==> config.mk <==
export PLATFORM = ihp-sg13g2
export DESIGN_NAME = ehgu_fifo_sc
export DESIGN_NICKNAME = d
export VERILOG_FILES = /design/src/rtl/ehgu_fifo_sc.sv
export SDC_FILE = /design/constraint.sdc
export NUM_CORES = 1
export LEC_CHECK = 0
export ABC_AREA = 1
export BUFFER_PORTS_ARGS = -buffer_cell sg13g2_buf_2
export CAP_MARGIN = 10
export CORE_MARGIN = 18
export CORE_UTILIZATION = 25
export CTS_CLUSTER_DIAMETER = 120
export DETAILED_ROUTE_END_ITERATION = 16
export PLACE_DENSITY = 0.41
export SLEW_MARGIN = 20
export SYNTH_ARGS = -nofsm -noshare
export SYNTH_HDL_FRONTEND = slang
export SYNTH_SLANG_ARGS = --single-unit
==> constraint.sdc <==
create_clock -name clk0 -period 1.2 [get_ports clk0]
set_input_delay 0.18 -clock clk0 [delete_from_list [all_inputs] [get_ports clk0]]
set_output_delay 0.18 -clock clk0 [all_outputs]
set_load 0.05 [all_outputs]
==> src/rtl/ehgu_fifo_sc.sv <==
// Single-clock FIFO with level, almost/full/empty flags, sticky error flags,
// synchronous flush, operation enable and selectable registered-read / FWFT output.
module ehgu_fifo_sc #(
   parameter int unsigned WIDTH    = 8,
   parameter int unsigned DEPTH    = 16,
   parameter int unsigned AF_LEVEL = DEPTH - 2,
   parameter int unsigned AE_LEVEL = 2,
   parameter int unsigned FWFT     = 0,
   localparam int unsigned CW      = $clog2(DEPTH + 1)
) (
   input  logic             clk0,
   input  logic             rstn,
   input  logic             en,
   input  logic             clr,
   input  logic             err_clr,
   input  logic             din_valid,
   input  logic [WIDTH-1:0] din,
   input  logic             dout_ready,
   output logic             dout_valid,
   output logic [WIDTH-1:0] dout,
   output logic [CW-1:0]    level,
   output logic             full,
   output logic             empty,
   output logic             almost_full,
   output logic             almost_empty,
   output logic             overflow,
   output logic             underflow
);

   localparam int unsigned AW = $clog2(DEPTH);

   logic [WIDTH-1:0] mem_q [DEPTH];

   logic [AW-1:0]    wptr_q, wptr_d;
   logic [AW-1:0]    rptr_q, rptr_d;
   logic [CW-1:0]    level_q, level_d;
   logic [WIDTH-1:0] dout_q, dout_d;
   logic             dout_valid_q, dout_valid_d;
   logic             overflow_q, overflow_d;
   logic             underflow_q, underflow_d;

   logic full_c, empty_c;
   logic push_ok_c, push_rej_c, pop_ok_c, pop_empty_c;
   logic [WIDTH-1:0] rd_data_c;

   assign full_c    = (level_q == CW'(DEPTH));
   assign empty_c   = (level_q == '0);
   assign rd_data_c = mem_q[rptr_q];

   // Events qualified by enable; flush overrides every transfer and error event
   assign push_ok_c   = en & ~clr & din_valid & ~full_c;
   assign push_rej_c  = en & ~clr & din_valid & full_c;
   assign pop_ok_c    = en & ~clr & dout_ready & ~empty_c;
   assign pop_empty_c = (FWFT == 0) & en & ~clr & dout_ready & empty_c;

   always_comb begin
      wptr_d       = wptr_q;
      rptr_d       = rptr_q;
      level_d      = level_q;
      dout_d       = dout_q;
      dout_valid_d = 1'b0;
      overflow_d   = overflow_q & ~err_clr;
      underflow_d  = underflow_q & ~err_clr;

      if (clr) begin
         wptr_d  = '0;
         rptr_d  = '0;
         level_d = '0;
      end else begin
         if (push_ok_c) begin
            wptr_d = (wptr_q == AW'(DEPTH - 1)) ? '0 : wptr_q + AW'(1);
         end
         if (pop_ok_c) begin
            rptr_d       = (rptr_q == AW'(DEPTH - 1)) ? '0 : rptr_q + AW'(1);
            dout_d       = rd_data_c;
            dout_valid_d = 1'b1;
         end
         if (push_ok_c && !pop_ok_c) begin
            level_d = level_q + CW'(1);
         end else if (pop_ok_c && !push_ok_c) begin
            level_d = level_q - CW'(1);
         end
      end

      // A same-cycle error event beats err_clr
      if (push_rej_c) begin
         overflow_d = 1'b1;
      end
      if (pop_empty_c) begin
         underflow_d = 1'b1;
      end
   end

   always_ff @(posedge clk0 or negedge rstn) begin
      if (!rstn) begin
         wptr_q       <= '0;
         rptr_q       <= '0;
         level_q      <= '0;
         dout_q       <= '0;
         dout_valid_q <= 1'b0;
         overflow_q   <= 1'b0;
         underflow_q  <= 1'b0;
      end else begin
         wptr_q       <= wptr_d;
         rptr_q       <= rptr_d;
         level_q      <= level_d;
         dout_q       <= dout_d;
         dout_valid_q <= dout_valid_d;
         overflow_q   <= overflow_d;
         underflow_q  <= underflow_d;
      end
   end

   // Storage array is intentionally left unreset
   always_ff @(posedge clk0) begin
      if (push_ok_c) begin
         mem_q[wptr_q] <= din;
      end
   end

   assign level        = level_q;
   assign full         = full_c;
   assign empty        = empty_c;
   assign almost_full  = (level_q >= CW'(AF_LEVEL));
   assign almost_empty = (level_q <= CW'(AE_LEVEL));
   assign overflow     = overflow_q;
   assign underflow    = underflow_q;
   assign dout_valid   = (FWFT != 0) ? ~empty_c  : dout_valid_q;
   assign dout         = (FWFT != 0) ? rd_data_c : dout_q;

endmodule

==> ihp-sg13g2_excerpts/config.mk <==
# From ihp-sg13g2/config.mk (excerpt)
# The design's config.mk overrides what is set with ?=.
export DONT_USE_CELLS += \
sg13g2_lgcp_1 \
sg13g2_sighold \
sg13g2_slgcp_1 \
sg13g2_dfrbp_2
export IO_PLACER_V ?= Metal2
export IO_PLACER_H ?= Metal3
export MIN_ROUTING_LAYER    ?= Metal2
export MAX_ROUTING_LAYER    ?= Metal5
==> ihp-sg13g2_excerpts/tech.lef <==
# From ihp-sg13g2/lef/sg13g2_tech.lef (excerpt)
LAYER Metal2
  TYPE ROUTING ;
  DIRECTION VERTICAL ;
  PITCH 0.48 ;
  WIDTH 0.20 ;
END Metal2
LAYER Metal3
  TYPE ROUTING ;
  DIRECTION HORIZONTAL ;
  PITCH 0.42 ;
  WIDTH 0.20 ;
END Metal3
LAYER Metal4
  TYPE ROUTING ;
  DIRECTION VERTICAL ;
  PITCH 0.48 ;
  WIDTH 0.20 ;
END Metal4
LAYER Metal5
  TYPE ROUTING ;
  DIRECTION HORIZONTAL ;
  PITCH 0.42 ;
  WIDTH 0.20 ;
END Metal5
# From ihp-sg13g2/lef/sg13g2_stdcell.lef (excerpt)
SITE CoreSite
  CLASS CORE ;
  SIZE 0.48 BY 3.78 ;
END CoreSite
==> ihp-sg13g2_excerpts/setRC.tcl <==
# From ihp-sg13g2/setRC.tcl (excerpt)
# Resistance in kohm and capacitance in pF, per um of wire. Final timing uses extracted values instead.
set_layer_rc -layer Metal2 -resistance 2.53519E-03 -capacitance 1.69121E-04
set_layer_rc -layer Metal3 -resistance 1.54329E-03 -capacitance 1.82832E-04
set_layer_rc -layer Metal4 -resistance 6.31424E-04 -capacitance 1.66454E-04
set_layer_rc -layer Metal5 -resistance 6.84051E-04 -capacitance 8.57431E-05
set_wire_rc -signal -resistance 2.07259E-03 -capacitance 1.73072E-04
set_wire_rc -clock -resistance 2.48603E-03 -capacitance 1.44812E-04
==> ihp-sg13g2_excerpts/cells.lib <==
/* Parts of the Liberty data used for synthesis and timing (excerpt, values as in the source).
   Cells: for some kinds of gate, the type with the most total area after synthesis of the first
   run. It also covers part of the worst setup path after layout of the first run. Delay tables are
   given for some arcs of that path. Further tables are examples, with their first few index points
   only. Other cells, attributes and tables are omitted. */
/* ihp-sg13g2/lib/sg13g2_stdcell_typ_1p20V_25C.lib */
library (sg13g2_stdcell_typ_1p20V_25C) {
  delay_model : table_lookup;
  capacitive_load_unit (1,pf);
  leakage_power_unit : "1pW";
  time_unit : "1ns";
  voltage_unit : "1V";
  nom_temperature : 25;
  nom_voltage : 1.2;
  operating_conditions (sg13g2_stdcell_typ_1p20V_25C) {
    process : 1;
    temperature : 25;
    voltage : 1.2;
  }
  lu_table_template (TIMING_DELAY_7x7ds1) {
    variable_1 : input_net_transition;
    variable_2 : total_output_net_capacitance;
  }
  power_lut_template (passive_POWER_7x1ds1) {
    variable_1 : input_transition_time;
  }
  cell (sg13g2_dfrbpq_1) {
    area : 48.9888;
    cell_leakage_power : 510.516;
    pin (Q) {
      direction : "output";
      function : "IQ";
    }
    pin (CLK) {
      direction : "input";
      capacitance : 0.00276968;
      rise_capacitance : 0.00296935;
      fall_capacitance : 0.00253673;
      internal_power () {
        rise_power (passive_POWER_7x1ds1) {
          index_1 ("0.0186, 0.0966, 0.174");
          values ( \
            "0.0110468, 0.0106605, 0.0106869" \
          );
        }
      }
    }
    pin (D) {
      direction : "input";
      capacitance : 0.00141962;
      rise_capacitance : 0.00140953;
      fall_capacitance : 0.00142972;
    }
    pin (RESET_B) {
      direction : "input";
      capacitance : 0.00508666;
      rise_capacitance : 0.00509659;
      fall_capacitance : 0.00507838;
    }
    ff (IQ,IQN) {
      clear : "RESET_B'";
      clocked_on : "CLK";
      next_state : "D";
    }
  }
  cell (sg13g2_inv_2) {
    area : 7.2576;
    pin (Y) {
      direction : "output";
      function : "!(A)";
      timing () {
        related_pin : "A";
        timing_sense : negative_unate;
        timing_type : combinational;
        cell_fall (TIMING_DELAY_7x7ds1) {
          index_1 ("0.0186, 0.0966, 0.174, 0.3294, 0.6408, 1.263, 2.5074");
          index_2 ("0.001, 0.0468, 0.078, 0.1296, 0.216, 0.36, 0.6");
          values ( \
            "0.0173028, 0.0716669, 0.106156, 0.163123, 0.258475, 0.417396, 0.68226", \
            "0.0342181, 0.117249, 0.15504, 0.213225, 0.308645, 0.46743, 0.732307", \
            "0.0429622, 0.15119, 0.195612, 0.259395, 0.357625, 0.516723, 0.781222", \
            "0.0539328, 0.201876, 0.259013, 0.336465, 0.4471, 0.613105, 0.878538", \
            "0.0687964, 0.27678, 0.354385, 0.456963, 0.594909, 0.787725, 1.07158", \
            "0.0883517, 0.380479, 0.491683, 0.632519, 0.819937, 1.06572, 1.40555", \
            "0.113438, 0.515765, 0.676644, 0.88139, 1.14059, 1.48104, 1.92428" \
          );
        }
      }
    }
    pin (A) {
      direction : "input";
      capacitance : 0.00567488;
      rise_capacitance : 0.0057764;
      fall_capacitance : 0.00557335;
    }
  }
  cell (sg13g2_nand2_1) {
    area : 7.2576;
    cell_leakage_power : 81.2456;
    pin (Y) {
      direction : "output";
      function : "!(A*B)";
    }
    pin (A) {
      direction : "input";
      capacitance : 0.00288593;
      rise_capacitance : 0.00292764;
      fall_capacitance : 0.00284422;
    }
    pin (B) {
      direction : "input";
      capacitance : 0.00297812;
      rise_capacitance : 0.00309603;
      fall_capacitance : 0.0028602;
    }
  }
  cell (sg13g2_nand3_1) {
    area : 9.072;
    pin (Y) {
      direction : "output";
      function : "!(A*B*C)";
      timing () {
        related_pin : "A";
        timing_sense : negative_unate;
        timing_type : combinational;
        cell_rise (TIMING_DELAY_7x7ds1) {
          index_1 ("0.0186, 0.0966, 0.174, 0.3294, 0.6408, 1.263, 2.5074");
          index_2 ("0.001, 0.0234, 0.039, 0.0648, 0.108, 0.18, 0.3");
          values ( \
            "0.0256186, 0.0893872, 0.132626, 0.204086, 0.323584, 0.523091, 0.854981", \
            "0.0492942, 0.132368, 0.176997, 0.248766, 0.368561, 0.568178, 0.900278", \
            "0.0610425, 0.166523, 0.216295, 0.290763, 0.410918, 0.610094, 0.942383", \
            "0.0764684, 0.219743, 0.282208, 0.3685, 0.496372, 0.6983, 1.03041", \
            "0.093772, 0.296743, 0.380926, 0.493789, 0.64748, 0.868578, 1.20932", \
            "0.109851, 0.394886, 0.516224, 0.669968, 0.874703, 1.14801, 1.53438", \
            "0.116703, 0.512206, 0.685813, 0.909425, 1.19502, 1.56868, 2.06045" \
          );
        }
      }
    }
    pin (A) {
      direction : "input";
      capacitance : 0.00287977;
      rise_capacitance : 0.00291574;
      fall_capacitance : 0.0028438;
    }
    pin (B) {
      direction : "input";
      capacitance : 0.00300949;
      rise_capacitance : 0.00311491;
      fall_capacitance : 0.00290407;
    }
    pin (C) {
      direction : "input";
      capacitance : 0.00297917;
      rise_capacitance : 0.00310025;
      fall_capacitance : 0.00285809;
    }
  }
  cell (sg13g2_nor2_2) {
    area : 10.8864;
    pin (Y) {
      direction : "output";
      function : "!(A+B)";
      timing () {
        related_pin : "B";
        timing_sense : negative_unate;
        timing_type : combinational;
        cell_rise (TIMING_DELAY_7x7ds1) {
          index_1 ("0.0186, 0.0966, 0.174, 0.3294, 0.6408, 1.263, 2.5074");
          index_2 ("0.001, 0.0234, 0.039, 0.0648, 0.108, 0.18, 0.3");
          values ( \
            "0.0310609, 0.0993172, 0.144975, 0.219761, 0.344584, 0.552478, 0.899323", \
            "0.0515849, 0.133242, 0.179925, 0.255235, 0.380412, 0.588677, 0.935714", \
            "0.062146, 0.161613, 0.212425, 0.289809, 0.415365, 0.623506, 0.970105", \
            "0.0767924, 0.204997, 0.266687, 0.354271, 0.486423, 0.696637, 1.04305", \
            "0.0960221, 0.26652, 0.346924, 0.456857, 0.612191, 0.839146, 1.19266", \
            "0.121341, 0.34647, 0.454533, 0.599503, 0.797765, 1.07213, 1.46405", \
            "0.153764, 0.45101, 0.594452, 0.790402, 1.05603, 1.41106, 1.90204" \
          );
        }
      }
    }
    pin (A) {
      direction : "input";
      capacitance : 0.00580332;
      rise_capacitance : 0.0057576;
      fall_capacitance : 0.00584904;
    }
    pin (B) {
      direction : "input";
      capacitance : 0.00560432;
      rise_capacitance : 0.00575112;
      fall_capacitance : 0.00545751;
    }
  }
  cell (sg13g2_o21ai_1) {
    area : 9.072;
    cell_leakage_power : 126.64;
    pin (Y) {
      direction : "output";
      function : "!((A1+A2)*B1)";
    }
    pin (A1) {
      direction : "input";
      capacitance : 0.00337155;
      rise_capacitance : 0.00346418;
      fall_capacitance : 0.00327892;
    }
    pin (A2) {
      direction : "input";
      capacitance : 0.0033406;
      rise_capacitance : 0.00352754;
      fall_capacitance : 0.00315366;
    }
    pin (B1) {
      direction : "input";
      capacitance : 0.00320963;
      rise_capacitance : 0.00329962;
      fall_capacitance : 0.00311964;
    }
  }
}
[Cells and area after synthesis of the first run, for the excerpt's cell types]
Cells by type
  dfrbpq_1: count 152, area of all instances 7446.3 um^2
  o21ai_1: count 165, area of all instances 1496.9 um^2
  nand2_1: count 131, area of all instances 950.7 um^2
  nand3_1: count 24, area of all instances 217.7 um^2
  nor2_2: count 12, area of all instances 130.6 um^2
  inv_2: count 1, area of all instances 7.3 um^2
  other types (21): count 366, area of all instances 3038.6 um^2
  total: count 851, area of all instances 13288.1 um^2

[Worst setup path after layout of the first run, arc by arc]
Loads are pin plus wire capacitance. Wire resistance can move a delay away from a plain table lookup.
Start of the path
  kind: reg2reg
  clock arrival at the launching flip-flop: 0.3697 ns
Arcs
  dfrbpq_2: arc CLK->Q, transitions rise->rise, wire delay to the input 0.0000 ns, slew at the input 0.0256 ns, fanout 2, load capacitance 0.0087 pF, arc delay 0.1830 ns, arrival at the output 0.5526 ns
  nor2_2: arc A->Y, transitions rise->fall, wire delay to the input 0.0001 ns, slew at the input 0.0325 ns, fanout 3, load capacitance 0.0135 pF, arc delay 0.0448 ns, arrival at the output 0.5975 ns
  buf_2: arc A->X, transitions fall->fall, wire delay to the input 0.0001 ns, slew at the input 0.0330 ns, fanout 2, load capacitance 0.0102 pF, arc delay 0.0801 ns, arrival at the output 0.6777 ns
  nand3_1: arc A->Y, transitions fall->rise, wire delay to the input 0.0001 ns, slew at the input 0.0285 ns, fanout 1, load capacitance 0.0085 pF, arc delay 0.0507 ns, arrival at the output 0.7285 ns
  nand2_2: arc A->Y, transitions rise->fall, wire delay to the input 0.0001 ns, slew at the input 0.0562 ns, fanout 2, load capacitance 0.0117 pF, arc delay 0.0635 ns, arrival at the output 0.7921 ns
  nor2_2: arc B->Y, transitions fall->rise, wire delay to the input 0.0002 ns, slew at the input 0.0562 ns, fanout 3, load capacitance 0.0173 pF, arc delay 0.0951 ns, arrival at the output 0.8873 ns
  inv_2: arc A->Y, transitions rise->fall, wire delay to the input 0.0002 ns, slew at the input 0.0907 ns, fanout 1, load capacitance 0.0072 pF, arc delay 0.0439 ns, arrival at the output 0.9314 ns
  nor2_2: arc A->Y, transitions fall->rise, wire delay to the input 0.0001 ns, slew at the input 0.0288 ns, fanout 4, load capacitance 0.0197 pF, arc delay 0.0989 ns, arrival at the output 1.0304 ns
  nand3_1: arc A->Y, transitions rise->fall, wire delay to the input 0.0002 ns, slew at the input 0.1014 ns, fanout 2, load capacitance 0.0134 pF, arc delay 0.1528 ns, arrival at the output 1.1834 ns
  buf_4: arc A->X, transitions fall->fall, wire delay to the input 0.0002 ns, slew at the input 0.1379 ns, fanout 3, load capacitance 0.0319 pF, arc delay 0.1346 ns, arrival at the output 1.3183 ns
  buf_8: arc A->X, transitions fall->fall, wire delay to the input 0.0010 ns, slew at the input 0.0414 ns, fanout 6, load capacitance 0.0296 pF, arc delay 0.0839 ns, arrival at the output 1.4032 ns
  o21ai_1: arc A2->Y, transitions fall->rise, wire delay to the input 0.0004 ns, slew at the input 0.0267 ns, fanout 1, load capacitance 0.0036 pF, arc delay 0.0798 ns, arrival at the output 1.4834 ns
At the end point
  arrival: 1.4835 ns
  data required time: 1.4333 ns
  path slack: -0.0502 ns

==> results.json, run 1 <==
{
  "io_buffers": 34,
  "ir_drop_mv": 16.51,
  "end_kind": "flop",
  "vias": 6401,
  "crit_path_start_kind": "flop",
  "floorplan.initialDensity": 0.2548,
  "antenna_found_initial": 0,
  "cp_max_fo": 6,
  "dpl-instance-area_sq_um": 16130,
  "pwr-share-clk": 0.395,
  "synth-seq-cells": 152,
  "grt_use_metal3": 0.1066,
  "top_level_ports": 35,
  "fmax_mhz": 799.9,
  "cellLeakagePower_uw": 2.195,
  "cp-endpoint": "mem_q[11][1]",
  "drc": 0,
  "hold_viol_final": 0,
  "cts_sinks": 152,
  "synthFlopType": "dfrbpq_1",
  "hold_start": "din[2]",
  "pre_cts_ws_ps": -205.3,
  "grt_pass1_wl_um": 49130,
  "htreeDepth": 5,
  "grt_max_degree": 17,
  "reg2reg_from": "level[2]",
  "switching_share": 0.2032,
  "die_h_um": 266.6,
  "die_width_um": 266.6,
  "drv_fanout": 1,
  "hp-class": "input port to flop",
  "worstMarginPinSlew_ps": 309.5,
  "gp_congestion": 0.4739,
  "cts-root-buf": "buf_8",
  "reg2reg_depth": 11,
  "synth.avg_cell_area_sq_um": 15.62,
  "hold_ws_ps": 27.75,
  "grt_usage": 0.06168,
  "fin_crit_ps": 1250,
  "power_density_nw_per_um2": 766.1,
  "crit_start": "level[2]",
  "routed_via_density": 5.255,
  "rows": 60,
  "ant_nets": 0,
  "worst_r2r_endpoint": "mem_q[11][1]",
  "finClkSkew_ps": 5.363,
  "slew_headroom": 0.8766,
  "synth.distinct_cells": 27,
  "cp.arrival_ps": 1480,
  "use_metal4": 0.001320,
  "die-area_sq_um": 71050,
  "crit_type": "flop to flop",
  "dr.pass1.iters": 4,
  "fin_ws_ps": -50.21,
  "area_delta_synth_final_pct": 44.37,
  "cts_buffers": 49,
  "detail_route.wirelength_um": 33260,
  "ys_seq_area_frac": 0.5604,
  "run_status": "finished with violations",
  "comb_power_share": 0.115,
  "cts.reportedPaths.clkPinSlew_ps": 30,
  "n_tap_cell": 0,
  "slew_viol_final": 0,
  "drt_iter0_drc": 243,
  "drv_cap": 0,
  "internal_power_uw": 11710,
  "violations": "fanout limit, setup timing",
  "switching_power_uw": 2986,
  "antenna_cells": 0,
  "dp_hpwl_um": 25250,
  "r2r_slack_ps": -50,
  "period_share": 1.042,
  "grt_setup_unrepaired": "yes",
  "tritoncts": "built",
  "drive_gt1_frac": 0.3079,
  "clockBufferDepth": 3,
  "stdcell_area_sq_um": 19190,
  "metal2_usage": 0.1423,
  "clock_latency_ps": 370,
  "overflow": 0,
  "finalSetupViolCount": 12,
  "detail_route.wl_per_cell_um": 27.31,
  "nNetsFinal": 1227,
  "syn_inst": 851,
  "cp.required_ps": 1430,
  "syn-cell-area_sq_um": 13290,
  "p_seq_frac": 0.490,
  "design.core.area_sq_um": 52150,
  "ys_warn_count": 1,
  "grt-busiest-layer": "Metal2",
  "n_fill_cell": 3359,
  "first_global_vias": 6628
}
## kinds of logic after synthesis
logic type                count (synthesis)  synth area share
and+or+nand+nor                         269            0.1636
DFF                                     152            0.5604
AOI/OAI and AO/OA                       257            0.1810
buffers and inverters                   171           0.09340
other                                     1         0.0005462
xor gates and xnor gates                  1          0.001092
## Yosys cell counts, types with 9 or more instances
cell type	count	share of area
buf_2	14	0.0096
a21oi_1	69	0.047
nor2_1	63	0.034
nand3_1	24	0.016
buf_1	25	0.014
dfrbpq_1	152	0.56
buf_4	9	0.0098
inv_1	116	0.048
nand2_1	131	0.072
a22oi_1	14	0.011
nor2_2	12	0.0098
o21ai_1	165	0.11
## power by group through the flow
| stage | logic (uW) | registers, uW | clock network (uW) |
|---|---|---|---|
| final | 1690 | 7210 | 5800 |
| after CTS | 1600 | 7210 | 5870 |
| after detailed placement | 1480 | 7260 | 0 |
| after global routing | 1860 | 7230 | 6110 |
| after floorplan | 657 | 7530 | 0 |
| after global placement | 1480 | 7260 | 0 |
## sequential cells by signal, indices dropped and copies added (netlist names)
| register | count |
|---|---|
| mem_q | 128 |
| overflow | 1 |
| wptr_q | 4 |
| level | 5 |
| rptr_q | 4 |
| underflow | 1 |
| dout_valid | 1 |
| dout | 8 |
## stage by stage
step,power [uW],setup TNS [ps],utilization,instances
2_1_floorplan,8184,-6291,-,978
3_3_place_gp,8732,-12420,0.3093,1125
3_5_place_dp,8737,-15370,0.3093,1125
4_1_cts,14670,-222.8,0.3446,1199
5_1_grt,15210,-8530,0.3679,1218
6_report,14700,-305.8,0.3679,1218
## how the worst min path moves through the flow
stage	endpoint	slack, ps	cells past startpoint
final	mem_q[10][2]	30	3
after global routing	mem_q[10][2]	20	3
after CTS	level[4]	20	1
after detailed placement	mem_q[11][2]	280	2
after global placement	mem_q[11][2]	280	2
after floorplan	overflow	260	1
## area by class of cell
class / count / area, sq um / share of cell area
Sequential cell: 152 / 7461 / 0.3889
Multi-Input combinational cell: 527 / 5186 / 0.2703
Timing Repair Buffer: 237 / 3407 / 0.1776
Clock buffer: 49 / 1504 / 0.07840
Tie cell: 128 / 929.0 / 0.04842
Inverter: 117 / 655.0 / 0.03414
Clock inverter: 8 / 43.55 / 0.002270
## worst max-delay path: stages (launching register included)
cell      delay (ps)
dfrbpq_2         180
nor2_2            40
buf_2             80
nand3_1           50
nand2_2           60
nor2_2           100
inv_2             40
nor2_2           100
nand3_1          150
buf_4            130
buf_8             80
o21ai_1           80
## layout by cell type, fill, tap and decap left out, types with 9 or more instances in the layout
cell and instances:
a22oi_1 14, buf_16 32, nor2_2 43, a21oi_2 43
tiehi 128, nand2_2 63, o21ai_1 165, buf_8 83
buf_2 65, a21oi_1 27, buf_4 16, nor2b_2 9
nand3_1 24, inv_1 119, nand2_1 76, dfrbpq_1 144
nor2_1 32, buf_1 87
## routing by layer
layer	routed length, um	vias up
Metal5	0	-
Metal1	-	3508
Metal4	384	0
Metal2	17500	2852
Metal3	15370	41
## timing repair
action                                  4_1_cts  5_1_grt
endpoints found under the setup margin       38      130
cloned                                        0        0
hold endpoints to repair                      6        0
setup buffers                                15       24
pin swaps                                    17       51
gates resized for setup                      36      164
hold buffers                                  3        0
No activity file was read; power rests on OpenSTA's default activity.
==> run 2: changes to the inputs <==
--- a/config.mk
+++ b/config.mk
@@ -14,3 +14,3 @@
 export DETAILED_ROUTE_END_ITERATION = 16
-export PLACE_DENSITY = 0.41
+export PLACE_DENSITY = 0.4
 export SLEW_MARGIN = 20
==> constraint.sdc (replaced) <==
create_clock -name clk0 -period 1.6 [get_ports clk0]
set_input_delay 0.16 -clock clk0 [delete_from_list [all_inputs] [get_ports clk0]]
set_output_delay 0.16 -clock clk0 [all_outputs]
set_load 0.05 [all_outputs]
==> run 2 against run 1 <==
Effect of this change: the run ends with fanout limit unresolved; core utilization fell by 5.0 points; clock-buffer cell count did not move; clock skew barely moved; largest power group unchanged.
==> results.json, run 2 (same netlist as run 1, synthesis figures left out) <==
{
  "dpl-instance-area_sq_um": 14920,
  "antenna_cells": 0,
  "io_buffers": 34,
  "drv_fanout": 1,
  "ir_drop_mv": 11.49,
  "end_kind": "flop",
  "worst_r2r_endpoint": "mem_q[10][5]",
  "n_tap_cell": 0,
  "n_fill_cell": 3527,
  "hp-class": "input port to flop",
  "final_cells": 1127,
  "cts.reportedPaths.clkPinSlew_ps": 30,
  "overflow": 0,
  "drive_gt1_frac": 0.1358,
  "grt_max_degree": 17,
  "internal_power_uw": 8607,
  "slew_viol_final": 0,
  "multi_input_area_sq_um": 4601,
  "cts-root-buf": "buf_8",
  "cellLeakagePower_uw": 2.294,
  "period_share": 0.9001,
  "stdcell_area_sq_um": 16600,
  "dr.pass1.iters": 6,
  "grt_usage": 0.06046,
  "top_level_ports": 35,
  "reg2reg_from": "level[1]",
  "max_flop_register": "mem_q",
  "floorplan.initialDensity": 0.2548,
  "cp_max_fo": 8,
  "layout_common_cells": "165 x o21ai_1, 152 x dfrbpq_1, 131 x nand2_1, 128 x tiehi, 124 x inv_1",
  "hold_viol_final": 0,
  "routed_via_density": 5.499,
  "tritoncts": "built",
  "ant_nets": 0,
  "tns_ps": 0,
  "power_density_nw_per_um2": 647.3,
  "drc": 0,
  "nNetsFinal": 1136,
  "design.core.area_sq_um": 52150,
  "r2r_slack_ps": 160,
  "detail_route.wirelength_um": 31980,
  "first_global_vias": 6477,
  "finalSetupViolCount": 0,
  "grt_pass1_wl_um": 47800,
  "p_seq_frac": 0.502,
  "finClkSkew_ps": 4.870,
  "run_status": "finished with violations",
  "area_delta_synth_final_pct": 24.89,
  "hold_end": "mem_q[6][2]",
  "violations": "fanout limit",
  "die_h_um": 266.6,
  "drt_iter0_drc": 265,
  "cts_buffers": 49,
  "cp.arrival_ps": 1680,
  "seq_area_sq_um": 7446,
  "reg2reg_depth": 9,
  "pwr-share-clk": 0.404,
  "fin_crit_ps": 1440,
  "dpl.cell_count": 1063,
  "clock_latency_ps": 370,
  "worstHoldPathCells": 3,
  "htreeDepth": 5,
  "clockBufferDepth": 3,
  "utilization": 0.3183,
  "crit_type": "flop to flop",
  "slew_headroom": 0.8768,
  "dp_hpwl_um": 24700,
  "switching_power_uw": 2134,
  "die-area_sq_um": 71050,
  "largest_register_ffs": 128,
  "hold_start": "din[2]",
  "comb_power_share": 0.094,
  "cp.required_ps": 1840,
  "detail_route.wl_per_cell_um": 28.38,
  "switching_share": 0.1987,
  "worstMarginPinSlew_ps": 308.9,
  "crit_path_start_kind": "flop",
  "antenna_found_initial": 0,
  "die_width_um": 266.6,
  "vias": 6197,
  "final_common_cell": "o21ai_1",
  "gp_congestion": 0.4645,
  "cts_sinks": 152,
  "rows": 60,
  "fmax_mhz": 694.3,
  "drv_cap": 0
}
## run 2: cell count changes in the layout (fill, tap and decap cells not counted), moves of 10 or more
cell     before  now
nor2_1       32   63
buf_1        87   67
buf_2        65   55
nor2_2       43   12
buf_16       32   16
nand2_2      63    8
nand2_1      76  131
buf_8        83   43
a21oi_1      27   69
a21oi_2      43    1
## run 2: final cells by class
cell class,instances,share of cell area
Sequential cell,152,0.4487
Multi-Input combinational cell,527,0.2772
Clock buffer,49,0.09063
Timing Repair Buffer,146,0.08637
Tie cell,128,0.05597
Inverter,117,0.03848
Clock inverter,8,0.002624
## run 2: power by group through the flow
stage / logic (uW) / clock network, uW / registers [uW]
2_1_floorplan: 474 / 0 / 5640
3_3_place_gp: 1010 / 0 / 5440
3_5_place_dp: 1010 / 0 / 5440
4_1_cts: 1030 / 4400 / 5400
5_1_grt: 1120 / 4590 / 5420
6_report: 1010 / 4340 / 5400
## run 2: worst max-delay path by stage
stage,start,to
after floorplan,level[3],level[2]
after global placement,en,mem_q[9][1]
after detailed placement,en,mem_q[6][5]
after CTS,level[1],mem_q[6][5]
after global routing,level[1],mem_q[8][2]
final,level[1],mem_q[10][5]
## run 2: critical path: stages (launching register included)
cell and delay (ps):
dfrbpq_1 220, nor2_2 60, nand2_1 90, nor2b_2 50, nor2b_2 110, nand3_1 240
nor3_2 180, buf_2 230, nand2_1 80, o21ai_1 40
## run 2: layer usage
layer / vias up / global-route usage / wire (um)
Metal5: - / 0 / 72
Metal4: 6 / 0 / 290
Metal3: 77 / 0.1017 / 14690
Metal2: 2793 / 0.1444 / 16930
Metal1: 3321 / - / -
## run 2: what timing repair did
item                                   CTS  global route
setup endpoints to repair                0            11
endpoints found under the hold margin   11             0
setup buffers                            0             2
resized for setup                        0             4
hold buffers                             5             0
## run 2: metrics by stage
step	total power, uW	hold WS, ps	setup slack, ps
finish	10740	17.39	159.8
floorplan	6111	241.4	46.03
detailed placement	6450	282.5	79.95
global placement	6452	278.6	104.6
CTS	10820	7.747	108.0
global route	11130	6.386	-6.781
==> run 3: changes to the inputs <==
- CTS_BUF_LIST: unset -> sg13g2_buf_2
- CTS_CLUSTER_DIAMETER: 120 -> unset
==> run 3 against run 2 <==
Effect of this change: the run still ends with fanout limit unresolved; core utilization shrank 1.8 points; hold slack gained 48 ps; sequential power shrank 0.9%; sequential cell count is the same; sequential share of layout area grew 2.6 points; combinational power is essentially flat; design area shrank 5.6%; clock power shrank 63%; setup slack lost 14 ps; register-to-register slack is essentially flat; critical path depth grew 1; final cell count grew 0.89%.
==> results.json, run 3 (same netlist as run 1, synthesis figures left out) <==
{
  "grt_pass1_wl_um": 47790,
  "crit_path_start_kind": "flop",
  "cts.reportedPaths.clkPinSlew_ps": 70,
  "finalSetupViolCount": 0,
  "htreeDepth": 5,
  "worst-path-buf-inv": 2,
  "antenna_cells": 0,
  "grt_usage": 0.06043,
  "drt_iter0_drc": 317,
  "ant_nets": 0,
  "tritoncts": "built",
  "end_kind": "flop",
  "period_share": 0.9090,
  "clock_latency_ps": 450,
  "detail_route.wirelength_um": 32030,
  "cpMaxStageDelayCell": "nand3_1",
  "final_common_cell": "o21ai_1",
  "path_cells": "nor2_2 > nand2_1 > nor2b_2 > nor2b_2 > nand3_1 > nor2b_1 > buf_2 > buf_1 > nand2_1 > o21ai_1",
  "pre_cts_ws_ps": 79.95,
  "r2r_slack_ps": 150,
  "cellLeakagePower_uw": 2.317,
  "cpPeakStageDelay_ps": 250,
  "n_tap_cell": 0,
  "cts_sinks": 152,
  "fin_ws_ps": 145.5,
  "grt-busiest-layer": "Metal2",
  "gp_congestion": 0.4645,
  "hold_viol_final": 0,
  "floorplan.initialDensity": 0.2548,
  "area_delta_synth_final_pct": 17.94,
  "io_buffers": 34,
  "antenna_found_initial": 1,
  "drc": 0,
  "first_global_vias": 6495,
  "run_status": "finished with violations",
  "grt_setup_unrepaired": "yes",
  "grt_use_metal3": 0.1024,
  "nNetsFinal": 1146,
  "slew_viol_final": 0,
  "use_metal4": 0.0001200,
  "layout_common_cells": "165 x o21ai_1, 152 x dfrbpq_1, 131 x nand2_1, 128 x tiehi, 124 x inv_1",
  "max_flop_register": "mem_q",
  "metal2_usage": 0.1432,
  "vias": 6157,
  "n_fill_cell": 3601,
  "design.core.area_sq_um": 52150,
  "cp.arrival_ps": 1780,
  "overflow": 0,
  "cts_buffers": 49,
  "die-area_sq_um": 71050,
  "fmax_mhz": 687.5,
  "clockBufferDepth": 3,
  "cp_max_fo": 7,
  "drv_cap": 0,
  "hp-class": "input port to flop",
  "dp_hpwl_um": 24700,
  "drive_gt1_frac": 0.1346,
  "dpl.cell_count": 1063,
  "ir_drop_mv": 7.882,
  "grt_max_degree": 17,
  "worstMarginPinSlew_ps": 302.0,
  "die_h_um": 266.6,
  "rows": 60,
  "routed_via_density": 5.415,
  "crit_type": "flop to flop",
  "drv_fanout": 1,
  "power_density_nw_per_um2": 508.6,
  "largest_register_ffs": 128,
  "cts-root-buf": "buf_2",
  "fin_crit_ps": 1454,
  "top_level_ports": 35,
  "slew_headroom": 0.8796,
  "final_cells": 1137,
  "finClkSkew_ps": 17.85,
  "total_power_uw": 7972,
  "detail_route.wl_per_cell_um": 28.17,
  "violations": "fanout limit",
  "cp.required_ps": 1920,
  "die_width_um": 266.6,
  "dr.pass1.iters": 4,
  "critPathTopFamily": "simple AND/OR/NAND/NOR gates"
}
-- run 3: changes by cell type in the layout (fill, tap and decap cells not counted) --
cell	change
buf_1	+3
buf_8	-33
buf_16	-16
dlygate4sd3_1	+7
buf_2	+49
-- run 3: cell type report --
class                      instances  area [sq um]  area share
multi-input combinational        527          4601      0.2936
inverter                         117         638.7     0.04075
sequential                       152          7446      0.4751
clock buffer                      49         444.5     0.02836
timing repair buffer             156          1569      0.1001
tie                              128         929.0     0.05927
clock inverter                     8         43.55    0.002778
-- run 3: metrics by stage --
step           hold WS [ps]  utilization  area [sq um]  setup TNS (ps)
6_report              65.70       0.3006         15670               0
5_1_grt               15.27       0.3006         15670          -12.81
4_1_cts               25.03       0.2993         15610               0
3_5_place_dp          282.5       0.2862         14920               0
3_3_place_gp          278.6       0.2862         14920               0
2_1_floorplan         241.4            -         14210               0
-- run 3: worst paths after layout --
kind | start | endpoint | cells past startpoint
setup / recovery | level[1] | mem_q[2][4] | 10
hold / removal | din[1] | mem_q[9][1] | 4
setup reg to reg | level[1] | mem_q[2][4] | 10
hold reg to reg | underflow | underflow | 2
max in group asynchronous | rstn | rptr_q[2] | 3
min in group asynchronous | rstn | level[4] | 2
-- run 3: what timing repair did --
action / in CTS / in global routing
resized for setup: 0 / 3
endpoints found under the setup margin: 0 / 14
setup buffers: 0 / 5
hold endpoints to repair: 35 / 0
hold buffers: 12 / 0
-- run 3: power by group --
| group | switching, uW | total [uW] | internal, uW |
|---|---|---|---|
| logic | 697 | 1020 | 318 |
| clock network | 986 | 1610 | 621 |
| registers | 76.4 | 5350 | 5270 |
-- run 3: tightest hold or removal path, cell delays in order --
cell	delay, ps
buf_2	60
buf_1	160
nand2_1	70
o21ai_1	40
-- run 3: metal layers --
layer	vias up	wire [um]
Metal5	-	14
Metal4	2	306
Metal3	64	14860
Metal2	2764	16850
Metal1	3327	-
